### src/rtl/srf_write_scheduler_if.sv
// Producer-side write request bus and the registered register-file write port.
interface srf_write_scheduler_if #(
    parameter int NUM_REQ = 3
);
    logic [NUM_REQ-1:0]    req_valid;
    logic [4*NUM_REQ-1:0]  req_dst;
    logic [16*NUM_REQ-1:0] req_data;
    logic [NUM_REQ-1:0]    req_gnt;
    logic                  wr_en;
    logic [3:0]            wr_dst;
    logic [15:0]           wr_data;

    modport master (
        output req_valid, req_dst, req_data,
        input  req_gnt, wr_en, wr_dst, wr_data
    );

    modport slave (
        input  req_valid, req_dst, req_data,
        output req_gnt, wr_en, wr_dst, wr_data
    );
endinterface

### src/rtl/srf_write_scheduler.sv
// Round-robin share of the scalar RF write port (grant comb, write one cycle later, no RF backpressure)
// plus a per-register outstanding-write scoreboard; SRF_WRITE_BYPASS_EN adds commit-cycle forwarding.
module srf_write_scheduler #(
    parameter int NUM_REQ = 3,
    parameter int CNT_W   = 2
) (
    input  logic                 clk,
    input  logic                 rst,
    srf_write_scheduler_if.slave bus,
    input  logic                 sb_set,
    input  logic [3:0]           sb_set_addr,
    output logic                 sb_set_ready,
    input  logic [3:0]           rd_addr_1,
    input  logic [3:0]           rd_addr_2,
    output logic                 rd_busy_1,
    output logic                 rd_busy_2,
    output logic                 sb_err,
    output logic                 idle
`ifdef SRF_WRITE_BYPASS_EN
    ,
    output logic                 byp_hit_1,
    output logic                 byp_hit_2,
    output logic [15:0]          byp_data
`endif
);
    localparam int PTR_W = $clog2(NUM_REQ);
    localparam logic [CNT_W-1:0] CNT_MAX = '1;

    logic [PTR_W-1:0]   ptr;
    logic [PTR_W-1:0]   ptr_nxt;
    logic [PTR_W-1:0]   sel;
    logic [PTR_W-1:0]   sel_up;
    logic [PTR_W-1:0]   sel_all;
    logic [NUM_REQ-1:0] upper;
    logic [NUM_REQ-1:0] gnt;
    logic               any_gnt;
    logic [3:0]         win_dst;
    logic [15:0]        win_data;
    logic [CNT_W-1:0]   cnt [16];
    logic [15:0]        inc_vec;
    logic [15:0]        dec_vec;

    // Lowest valid index at or above ptr wins; otherwise wrap to the lowest valid index overall.
    always_comb begin
        upper   = '0;
        sel_up  = '0;
        sel_all = '0;
        for (int i = NUM_REQ - 1; i >= 0; i--) begin
            upper[i] = bus.req_valid[i] && (PTR_W'(i) >= ptr);
            if (bus.req_valid[i]) sel_all = PTR_W'(i);
            if (upper[i]) sel_up = PTR_W'(i);
        end
        any_gnt  = |bus.req_valid;
        sel      = (|upper) ? sel_up : sel_all;
        ptr_nxt  = (sel == PTR_W'(NUM_REQ - 1)) ? '0 : sel + PTR_W'(1);
        gnt      = '0;
        win_dst  = '0;
        win_data = '0;
        for (int i = 0; i < NUM_REQ; i++) begin
            if (any_gnt && sel == PTR_W'(i)) begin
                gnt[i]   = 1'b1;
                win_dst  = bus.req_dst[4*i +: 4];
                win_data = bus.req_data[16*i +: 16];
            end
        end
    end

    assign bus.req_gnt  = gnt;
    assign sb_set_ready = (cnt[sb_set_addr] != CNT_MAX);
    assign inc_vec      = (sb_set && sb_set_ready) ? (16'd1 << sb_set_addr) : 16'd0;
    assign dec_vec      = bus.wr_en ? (16'd1 << bus.wr_dst) : 16'd0;

`ifdef SRF_WRITE_BYPASS_EN
    logic commit_last;
    assign commit_last = bus.wr_en && (cnt[bus.wr_dst] == CNT_W'(1));
    assign byp_hit_1   = commit_last && (bus.wr_dst == rd_addr_1);
    assign byp_hit_2   = commit_last && (bus.wr_dst == rd_addr_2);
    assign byp_data    = bus.wr_data;
    assign rd_busy_1   = (cnt[rd_addr_1] != '0) && !byp_hit_1;
    assign rd_busy_2   = (cnt[rd_addr_2] != '0) && !byp_hit_2;
`else
    assign rd_busy_1   = (cnt[rd_addr_1] != '0);
    assign rd_busy_2   = (cnt[rd_addr_2] != '0);
`endif

    always_comb begin
        idle = !bus.wr_en;
        for (int r = 0; r < 16; r++) begin
            if (cnt[r] != '0) idle = 1'b0;
        end
    end

    always_ff @(posedge clk or posedge rst) begin
        if (rst) begin
            ptr         <= '0;
            bus.wr_en   <= 1'b0;
            bus.wr_dst  <= '0;
            bus.wr_data <= '0;
            sb_err      <= 1'b0;
            for (int r = 0; r < 16; r++) cnt[r] <= '0;
        end else begin
            bus.wr_en <= any_gnt;
            if (any_gnt) begin
                ptr         <= ptr_nxt;
                bus.wr_dst  <= win_dst;
                bus.wr_data <= win_data;
            end
            if (bus.wr_en && cnt[bus.wr_dst] == '0) sb_err <= 1'b1;
            // A reservation and a commit to the same register cancel out.
            for (int r = 0; r < 16; r++) begin
                if (inc_vec[r] && !dec_vec[r]) begin
                    cnt[r] <= cnt[r] + CNT_W'(1);
                end else if (dec_vec[r] && !inc_vec[r] && cnt[r] != '0) begin
                    cnt[r] <= cnt[r] - CNT_W'(1);
                end
            end
        end
    end
endmodule

### src/flat_wrapper.sv
// flat-port wrapper written by rule: the top's interface ports become plain ports
module srf_write_scheduler_flat 
#(
    parameter int NUM_REQ = 3,
    parameter int CNT_W   = 2
)
  (clk, rst, sb_set, sb_set_addr, sb_set_ready, rd_addr_1, rd_addr_2, rd_busy_1, rd_busy_2, sb_err, idle, bus_req_valid, bus_req_dst, bus_req_data, bus_req_gnt, bus_wr_en, bus_wr_dst, bus_wr_data);
  srf_write_scheduler_if #(.NUM_REQ(NUM_REQ)) bus_i ();
  input  logic clk;
  input  logic rst;
  input  logic sb_set;
  input  logic [3:0] sb_set_addr;
  output logic sb_set_ready;
  input  logic [3:0] rd_addr_1;
  input  logic [3:0] rd_addr_2;
  output logic rd_busy_1;
  output logic rd_busy_2;
  output logic sb_err;
  output logic idle;
  input wire logic [$bits(bus_i.req_valid)-1:0] bus_req_valid;
  input wire logic [$bits(bus_i.req_dst)-1:0] bus_req_dst;
  input wire logic [$bits(bus_i.req_data)-1:0] bus_req_data;
  output wire logic [$bits(bus_i.req_gnt)-1:0] bus_req_gnt;
  output wire logic [$bits(bus_i.wr_en)-1:0] bus_wr_en;
  output wire logic [$bits(bus_i.wr_dst)-1:0] bus_wr_dst;
  output wire logic [$bits(bus_i.wr_data)-1:0] bus_wr_data;
  assign bus_i.req_valid = bus_req_valid;
  assign bus_i.req_dst = bus_req_dst;
  assign bus_i.req_data = bus_req_data;
  assign bus_req_gnt = bus_i.req_gnt;
  assign bus_wr_en = bus_i.wr_en;
  assign bus_wr_dst = bus_i.wr_dst;
  assign bus_wr_data = bus_i.wr_data;
  srf_write_scheduler #(.NUM_REQ(NUM_REQ), .CNT_W(CNT_W)) u_core (.clk(clk), .rst(rst), .bus(bus_i), .sb_set(sb_set), .sb_set_addr(sb_set_addr), .sb_set_ready(sb_set_ready), .rd_addr_1(rd_addr_1), .rd_addr_2(rd_addr_2), .rd_busy_1(rd_busy_1), .rd_busy_2(rd_busy_2), .sb_err(sb_err), .idle(idle));
endmodule
### config.mk
export PLATFORM = asap7
export DESIGN_NAME = srf_write_scheduler_flat
export DESIGN_NICKNAME = d
export VERILOG_FILES = /design/src/rtl/srf_write_scheduler_if.sv /design/src/rtl/srf_write_scheduler.sv /design/src/flat_wrapper.sv
export SDC_FILE = /design/constraint.sdc
export NUM_CORES = 1
export LEC_CHECK = 0
export BUFFER_PORTS_ARGS = -buffer_cell BUFx4_ASAP7_75t_R
export CAP_MARGIN = 20
export CORE_ASPECT_RATIO = 1.75
export CORE_UTILIZATION = 45
export CORNER = TC
export CTS_CLUSTER_DIAMETER = 10
export DETAILED_ROUTE_END_ITERATION = 6
export GPL_ROUTABILITY_DRIVEN = 0
export PLACE_DENSITY = 0.68
export SLEW_MARGIN = 5
export SYNTH_ARGS = -nofsm -noshare
export SYNTH_HDL_FRONTEND = slang
export SYNTH_SLANG_ARGS = --single-unit
### constraint.sdc
# times in ps, capacitances in fF
create_clock -name clk -period 590 [get_ports clk]
set_input_delay 118 -clock clk [delete_from_list [all_inputs] [get_ports clk]]
set_output_delay 118 -clock clk [all_outputs]
set_load 1 [all_outputs]
==> results.md, run 1 <==
Floorplan:
- The die covers 216 sq um.
- The number of primary I/O pins is 107.
- The die is 11.6 um wide.
- The initial utilization of the core area, before any placement, comes to 45.9%.
- The standard-cell row count is 61.
- The placeable core region is 157 sq um.
- The floorplan die height is 18.7 um.

Placed design:
- Detailed placement ended at an HPWL of 1480 um.
- The standard cell area after detailed placement is 85.6 sq um.
- The count of input and output buffers is 106.

Layout:
- Cells with a size suffix above 1 make up 33.9% of the layout.
- The final standard cell area without fillers is 86.2 sq um.
- The total inserted antenna cells is 0.
- The growth of design area from synthesis to finish is 20.0%.
- The final net count is 819.

Timing:
- The count of final hold-check violations came to 0.
- The upper clock frequency limit is 1990 MHz.
- Counting I/O delays and the setup requirement, the final critical path takes 501 ps.
- Of the available clock period, the critical path in the final layout requires 85.0%.
- After routing, the total negative slack on setup checks comes to 0 ps.
- At the pin with the least slew margin, the transition time is 140 ps.
- The final setup violation count is 0.
- Setup repair after global routing left no endpoint under its margin.
- The max-slew violation count was 0.
- In this run the tightest slew margin relative to its limit is 56.4%.
- The setup skew after layout is 5.67 ps.

Global route:
- The pin count of the biggest net entering global routing is 43.
- The aggregate global routing overflow is 0.
- The overall global routing resource usage is 10.1%.
- The via count of the first global-routing pass was 5691.
- The first-pass GRT wire length is 2840 um.

Logic synthesis:
- Ranked by total cell area, the synthesized netlist is headed by DFFASRHQNx1_ASAP7_75t_R, AO21x1_ASAP7_75t_R, OA211x2_ASAP7_75t_R.
- The summed instance area of the synthesized netlist is 71.9 sq um.
- The synthesized netlist cell count is 611.
- Synthesis inferred 56 register bits.
- In the synthesized netlist the dominant register cell turns out to be DFFASRHQNx1_ASAP7_75t_R.
- The sequential area share after synthesis is 29.5%.
- The synthesized netlist contains 35 unique library cells.
- Of all cell types, the one taking the most synthesized area is DFFASRHQNx1_ASAP7_75t_R.
- For this run, the number of Yosys warnings is 1.
- The share of the synthesized area in the top cell type is 29.5%.
- The proportion of synthesized flip-flops having asynchronous set or reset is 100%.
- A synthesized cell averages 0.118 sq um.

Clock tree:
- Counting every sink on the clock net gives 56.
- The buffer type at the clock tree root is BUFx4_ASAP7_75t_R.
- The TritonCTS clock tree is done.
- The number of buffers inserted to repair setup after CTS is 0.
- The later-pin clock latency in the skew report is 61 ps.
- The number of buffers created by CTS is 5.
- Hold repair after CTS inserted 0 buffers.
- The longest clock path from root to sink contains 2 buffers.
- Once the clock tree was built, the resizer swapped 0 gates to a different size.
- The H-tree was split into 2 levels.
- Clock-pin slew was measured on the worst setup and hold paths at 28 ps.

Run status:
- The flow ran to the end, and the final reports show no timing, DRC or antenna violations.

Critical path:
- STA classifies the critical path endpoint as a primary output.
- Among the stages of the critical path, the cell type that occurs most often is BUFx4_ASAP7_75t_R.
- Across all register-to-register paths, the minimum setup slack is 237 ps.
- The critical path depth in cells is 8.
- Together, buffers and inverters on the worst path number 3.
- Tracing the worst setup path back leads to its startpoint at sb_set_addr[1].
- In this run the critical register-to-register path is launched from u_core.bus.wr_dst[0]$_DFFE_PP0P_.
- The type of origin of the critical path is an input pin.
- The delay of the slowest cell on the worst path is 52 ps.
- For the worst setup path, the data arrival time is 383 ps.
- The worst register-to-register path ends at u_core.sb_err$_DFFE_PP0P_.
- The cell family contributing the most delay on the critical path is compound AO/OA/AOI/OAI gates.
- STA puts the critical path data required time at 472 ps.
- Traced cell by cell, the critical path runs through BUFx4, INVx2, OAI21x1, AO22x1, NOR2x1, AND2x2, AO21x1, BUFx4.
- The largest individual stage delay along the critical path comes from the cell AO22x1_ASAP7_75t_R.
- The kind of critical path is in -> out.
- Of all nets on the critical path, the largest fanout is 14.
- The depth of the most critical reg-to-reg path is 6.
- In this run the worst setup path terminates at sb_set_ready.

Detailed routing:
- The total wirelength of the detailed-routed design is 1810 um.
- The via count is 5985.
- After the first detailed-routing iteration, the DRC count stood at 106.
- The detail-routed net length per standard cell is 2.09 um.
- For this run, design rule violations remaining after detail routing come to 0.
- The final antenna-violating net count is 0.
- The length of the first detailed-routing pass in iterations is 4.
- Using the TritonRoute via totals, the vias-per-cell ratio works out to 6.94.

Min path:
- The path type of the worst min-delay path is reg -> reg.
- The number of stages on the worst hold path is 1.

Flow run:
- The number of violations of the max-capacitance limit is 0.

Power and ir drop:
- The total power divided by cell area is 5870 nW/um^2.
- The peak supply drop is 2.18 mV.
- In this run the static leakage power is 0.0666 uW.
## cells in the final DEF (no fill, tap or decap), types with 11 or more instances in the layout
cell type	count
AND3x1_ASAP7_75t_R	39
INVx1_ASAP7_75t_R	75
AND2x2_ASAP7_75t_R	28
OR2x2_ASAP7_75t_R	11
NOR2x1_ASAP7_75t_R	33
AO32x1_ASAP7_75t_R	16
OAI21x1_ASAP7_75t_R	19
TIEHIx1_ASAP7_75t_R	56
OA21x2_ASAP7_75t_R	21
DFFASRHQNx1_ASAP7_75t_R	56
BUFx4_ASAP7_75t_R	111
NAND2x1_ASAP7_75t_R	28
OA211x2_ASAP7_75t_R	49
XOR2x2_ASAP7_75t_R	15
AO21x1_ASAP7_75t_R	82
OR3x1_ASAP7_75t_R	56
## metal layers
metal	global-route usage (%)	share of wire (%)	routed length, um
M6	0	0	0
M5	3.48	4.5	81
M2	17.6	31	552
M7	0	0	0
M4	2.89	7.5	136
M3	24.7	57	1040
## how the worst min path moves through the flow
stage | to | startpoint | slack [ps]
finish | u_core.sb_err$_DFFE_PP0P_ | u_core.sb_err$_DFFE_PP0P_ | 57
global route | u_core.sb_err$_DFFE_PP0P_ | u_core.sb_err$_DFFE_PP0P_ | 58
CTS | u_core.sb_err$_DFFE_PP0P_ | u_core.sb_err$_DFFE_PP0P_ | 57
detailed placement | u_core.sb_err$_DFFE_PP0P_ | u_core.sb_err$_DFFE_PP0P_ | 57
global placement | u_core.sb_err$_DFFE_PP0P_ | u_core.sb_err$_DFFE_PP0P_ | 57
floorplan | u_core.sb_err$_DFFE_PP0P_ | u_core.sb_err$_DFFE_PP0P_ | 54
## per-stage QoR
stage | instances | worst slack (ps) | hold slack (ps) | util [%] | total power, uW
2_1_floorplan | 666 | 158 | 53.7 | - | 407
3_3_place_gp | 856 | 98.6 | 56.7 | 54.7 | 452
3_5_place_dp | 856 | 94.0 | 57.4 | 54.7 | 456
4_1_cts | 863 | 91.9 | 56.6 | 55.1 | 507
5_1_grt | 863 | 77.6 | 58.3 | 55.1 | 525
6_report | 863 | 88.6 | 56.8 | 55.1 | 506
## kinds of logic after synthesis
| group | Yosys count | synth area share, % |
|---|---|---|
| other | 1 | 0.0609 |
| AOI/OAI and AO/OA | 211 | 31.4 |
| and+or+nand+nor | 207 | 25.8 |
| xor gates and xnor gates | 16 | 3.57 |
| DFF | 56 | 29.5 |
| buffers and inverters | 120 | 9.64 |
## report_power, final
group          total [uW]  internal [uW]  switching, uW
clock                52.1           17.0           35.1
sequential            204            142           61.7
combinational         251            134            117
## synthesized netlist by cell type, types with 2 or more instances
| master | instances |
|---|---|
| AOI21x1_ASAP7_75t_R | 8 |
| BUFx4f_ASAP7_75t_R | 3 |
| AO32x1_ASAP7_75t_R | 16 |
| OA211x2_ASAP7_75t_R | 49 |
| OAI21x1_ASAP7_75t_R | 19 |
| INVx1_ASAP7_75t_R | 76 |
| AO21x1_ASAP7_75t_R | 82 |
| AO221x1_ASAP7_75t_R | 2 |
| AND5x1_ASAP7_75t_R | 3 |
| NAND3x1_ASAP7_75t_R | 2 |
| AOI211x1_ASAP7_75t_R | 6 |
| NOR2x1_ASAP7_75t_R | 33 |
| BUFx3_ASAP7_75t_R | 4 |
| OR3x1_ASAP7_75t_R | 56 |
| NAND2x1_ASAP7_75t_R | 28 |
| AO22x1_ASAP7_75t_R | 4 |
| AND2x2_ASAP7_75t_R | 28 |
| AND4x1_ASAP7_75t_R | 3 |
| BUFx2_ASAP7_75t_R | 33 |
| OR5x2_ASAP7_75t_R | 2 |
| OR2x2_ASAP7_75t_R | 11 |
| OA21x2_ASAP7_75t_R | 21 |
| DFFASRHQNx1_ASAP7_75t_R | 56 |
| BUFx6f_ASAP7_75t_R | 3 |
| XOR2x2_ASAP7_75t_R | 15 |
| AND3x1_ASAP7_75t_R | 39 |
## state kept, by name, indices dropped and copies added (netlist names)
register            cells
u_core.cnt             32
u_core.ptr              2
u_core.bus.wr_data     16
u_core.bus.wr_dst       4
u_core.sb_err           1
u_core.bus.wr_en        1
## final cells by class
class                   count  area, sq um
clock buffers               5        0.510
well taps                 122         3.56
clock inverters             2        0.146
multi-input cells         434         43.7
fillers                   883         70.3
inverters                  77         3.40
tie cells                  56         2.45
flip-flops and latches     56         21.2
repair buffers            111         11.3
Power figures use the tool's default switching activity.
==> inputs of run 2 (changes only) <==
Clock period 590 ps to 480 ps, I/O delays scaled along.
==> run 2 against run 1 <==
Critical path depth shrank 2. Worst hold slack worse by 1.9 ps. Die area stayed put. Sequential power up 20%. Routed wire length up 0.78%. Via count grew 0.47%. Power is 25% higher. Global-route usage is essentially flat. Sequential share of layout area down 0.18 points. Clock skew is 0.35 ps lower.
==> results.md, run 2 (synthesis results as in run 1) <==
Run status:
- The run finished with clean final reports.

Detailed routing:
- The total wirelength of the detailed-routed design is 1820 um.
- For this block, the via count after detailed routing is 6013.
- For this block, the initial DRC count from the detailed router was 115.
- The number of vias per cell after detailed routing is 6.94.
- The final antenna-violating net count is 0.
- The length of the first detailed-routing pass in iterations is 3.
- After detailed routing, the number of remaining DRC violations is 0.
- The detail-routed net length per standard cell is 2.10 um.

Critical path:
- At the worst endpoint, the arrival time is 365 ps.
- The kind of cell with the highest combined delay on the critical path is flip-flops.
- The required time reported for the critical path endpoint is 384 ps.
- STA classifies the critical path startpoint as a register.
- The delay of the slowest cell on the worst path is 98 ps.
- The maximum fanout along the worst path is 9.
- For this design, the slowest cell found on the critical path is DFFASRHQNx1_ASAP7_75t_R.
- STA classifies the critical path endpoint as a primary output.
- Traced cell by cell, the critical path runs through OR3x1, OAI21x1, AO22x1, NOR2x1, AO21x1, BUFx4.
- The number of buffers and inverters on the critical path is 1.
- The critical path is of the reg -> out type.

Layout:
- Summing all flip-flop and latch instances after layout gives 21.2 sq um.
- Ranked by flip-flop count, first place goes to u_core.cnt.
- Fill cells in the final layout number 917.
- The number of antenna diodes in the final layout is 0.
- In the final layout, the share of cells above drive strength 1 is 34.2%.
- The most common library cell in the layout ignoring fill and taps is BUFx4_ASAP7_75t_R.
- The area growth from synthesis to layout is 20.8%.
- Leaving out fill and tap cells, the most frequent cells in the layout are BUFx4_ASAP7_75t_R, AO21x1_ASAP7_75t_R, INVx1_ASAP7_75t_R.
- The final net count is 822.
- The register with the most flip-flops in the layout has 32 of them.
- The largest registers in the layout are u_core.cnt (32), u_core.bus.wr_data (16), u_core.bus.wr_dst (4).
- The area occupied by multi-input gates is 43.7 sq um.

Power and ir drop:
- The portion of total power attributed to sequential cells is 38.6%.
- The internal portion of the total power is 367 uW.
- Dividing total power by cell area gives a power density of 7320 nW/um^2.
- The share of power burned in combinational logic is 50.0%.
- After layout, the design draws a total of 635 uW.
- IR analysis of the VDD net gives a maximum drop of 2.18 mV.
- The analysis attributes to net switching a power of 269 uW.
- Net switching is 42.3% of the power.
- For this design the static power due to leakage is 0.0673 uW.
- The clock network fraction of total power is 11.4%.

Clock tree:
- The clock reaches the later pin of the worst-skew pair after 62 ps.
- The count of hold buffers inserted by post-cts repair is 0.
- After clock tree synthesis, the clock-pin slew on the worst setup and hold paths is 33 ps.
- The root buffer cell chosen for the clock tree is BUFx4_ASAP7_75t_R.
- The number of sinks handled by clock tree synthesis is 56.
- The total of cells resized after clock tree synthesis is 0.
- Clock tree synthesis inserted a total of 5 buffers.
- The number of levels in the clock H-tree is 2.
- The number of buffers inserted to repair setup after CTS is 0.
- The TritonCTS clock tree is done.
- The number of buffers on the longest clock path is 2.

Timing:
- The final cycle utilization of the critical path is 96.1%.
- In this run the tightest slew margin relative to its limit is 19.4%.
- The max-slew violation count is 0.
- Static timing analysis puts the maximum clock frequency at 2170 MHz.
- The count of final hold-check violations was 0.
- At the pin with the least slew margin, the transition time is 258 ps.
- After routing, the total negative slack on setup checks comes to 0 ps.
- Between clock sinks in the finished design, the worst skew comes to 5.32 ps.
- Setup violations remaining at the end of the flow were counted as 0.
- The minimum clock period after layout is 461 ps.
- Setup repair after global routing left no endpoint under its margin.

Floorplan:
- The floorplan die height is 18.7 um.
- The placeable core region is 157 sq um.
- The number of primary I/O pins is 107.
- The horizontal die dimension is 11.6 um.
- For this configuration, the core starts out at a cell density of 45.9%.
- The standard-cell row count is 61.
- The die covers 216 sq um.

Global route:
- Global routing consumed, over all layers together, 10.2% of the routing resources.
- Entering global routing, the biggest net connects 57 pins.
- The via count of the first global-routing pass is 5881.
- The aggregate global routing overflow is 0.
- The first global-routing pass estimated 2850 um of wire.

Placed design:
- The wire-length estimate of the detail-placed layout is 1500 um.
- During placement, the flow inserted port buffers numbering 106.

Flow run:
- The number of violations of the max-capacitance limit is 0.

Min path:
- The path type of the worst min-delay path is reg -> reg.
==> run 2: worst paths after layout <==
check / startpoint / end / slack [ps] / cells past startpoint
max: u_core.cnt[30]$_DFFE_PP0P_ / sb_set_ready / 19 / 6
min: u_core.sb_err$_DFFE_PP0P_ / u_core.sb_err$_DFFE_PP0P_ / 55 / 1
max reg2reg: u_core.cnt[26]$_DFFE_PP0P_ / u_core.cnt[30]$_DFFE_PP0P_ / 131 / 6
min reg2reg: u_core.sb_err$_DFFE_PP0P_ / u_core.sb_err$_DFFE_PP0P_ / 55 / 1
max in group asynchronous: rst / u_core.cnt[16]$_DFFE_PP0P_ / 329 / 2
min in group asynchronous: rst / u_core.bus.wr_data[1]$_DFFE_PP0P_ / 88 / 2
==> run 2: layout make-up <==
cell class	instances	area share [%]
multi-input cells	434	50.3
flip-flops and latches	56	24.4
repair buffers	114	13.3
well taps	122	4.10
inverters	77	3.91
tie cells	56	2.82
clock buffers	6	0.672
clock inverters	2	0.504
==> run 2: power groups by stage <==
| stage | clock (uW) | combinational [uW] | sequential (uW) |
|---|---|---|---|
| after global placement | 0 | 311 | 248 |
| after floorplan | 0 | 290 | 210 |
| after CTS | 73.2 | 316 | 245 |
| final | 72.4 | 317 | 245 |
| after global routing | 76.8 | 331 | 250 |
| after detailed placement | 0 | 315 | 249 |
==> run 2: stage by stage <==
step | util, % | cell area [sq um] | worst slack [ps] | hold slack, ps | instances
3_5_place_dp | 54.8 | 85.8 | 48.5 | 57.7 | 859
6_report | 55.5 | 86.8 | 18.5 | 55.0 | 867
2_1_floorplan | - | 74.3 | 92.1 | 53.7 | 666
5_1_grt | 55.5 | 86.8 | 7.07 | 59.1 | 867
4_1_cts | 55.5 | 86.8 | 19.5 | 56.4 | 867
3_3_place_gp | 54.8 | 85.8 | 52.7 | 56.4 | 859
==> run 2: layer usage <==
layer,GRT usage [%],up-vias,routed length [um]
M1,-,2351,-
M2,17.2,3314,541
M3,24.7,296,1050
M4,3.31,52,143
M5,3.80,0,89
M6,0,0,0
M7,0,-,0
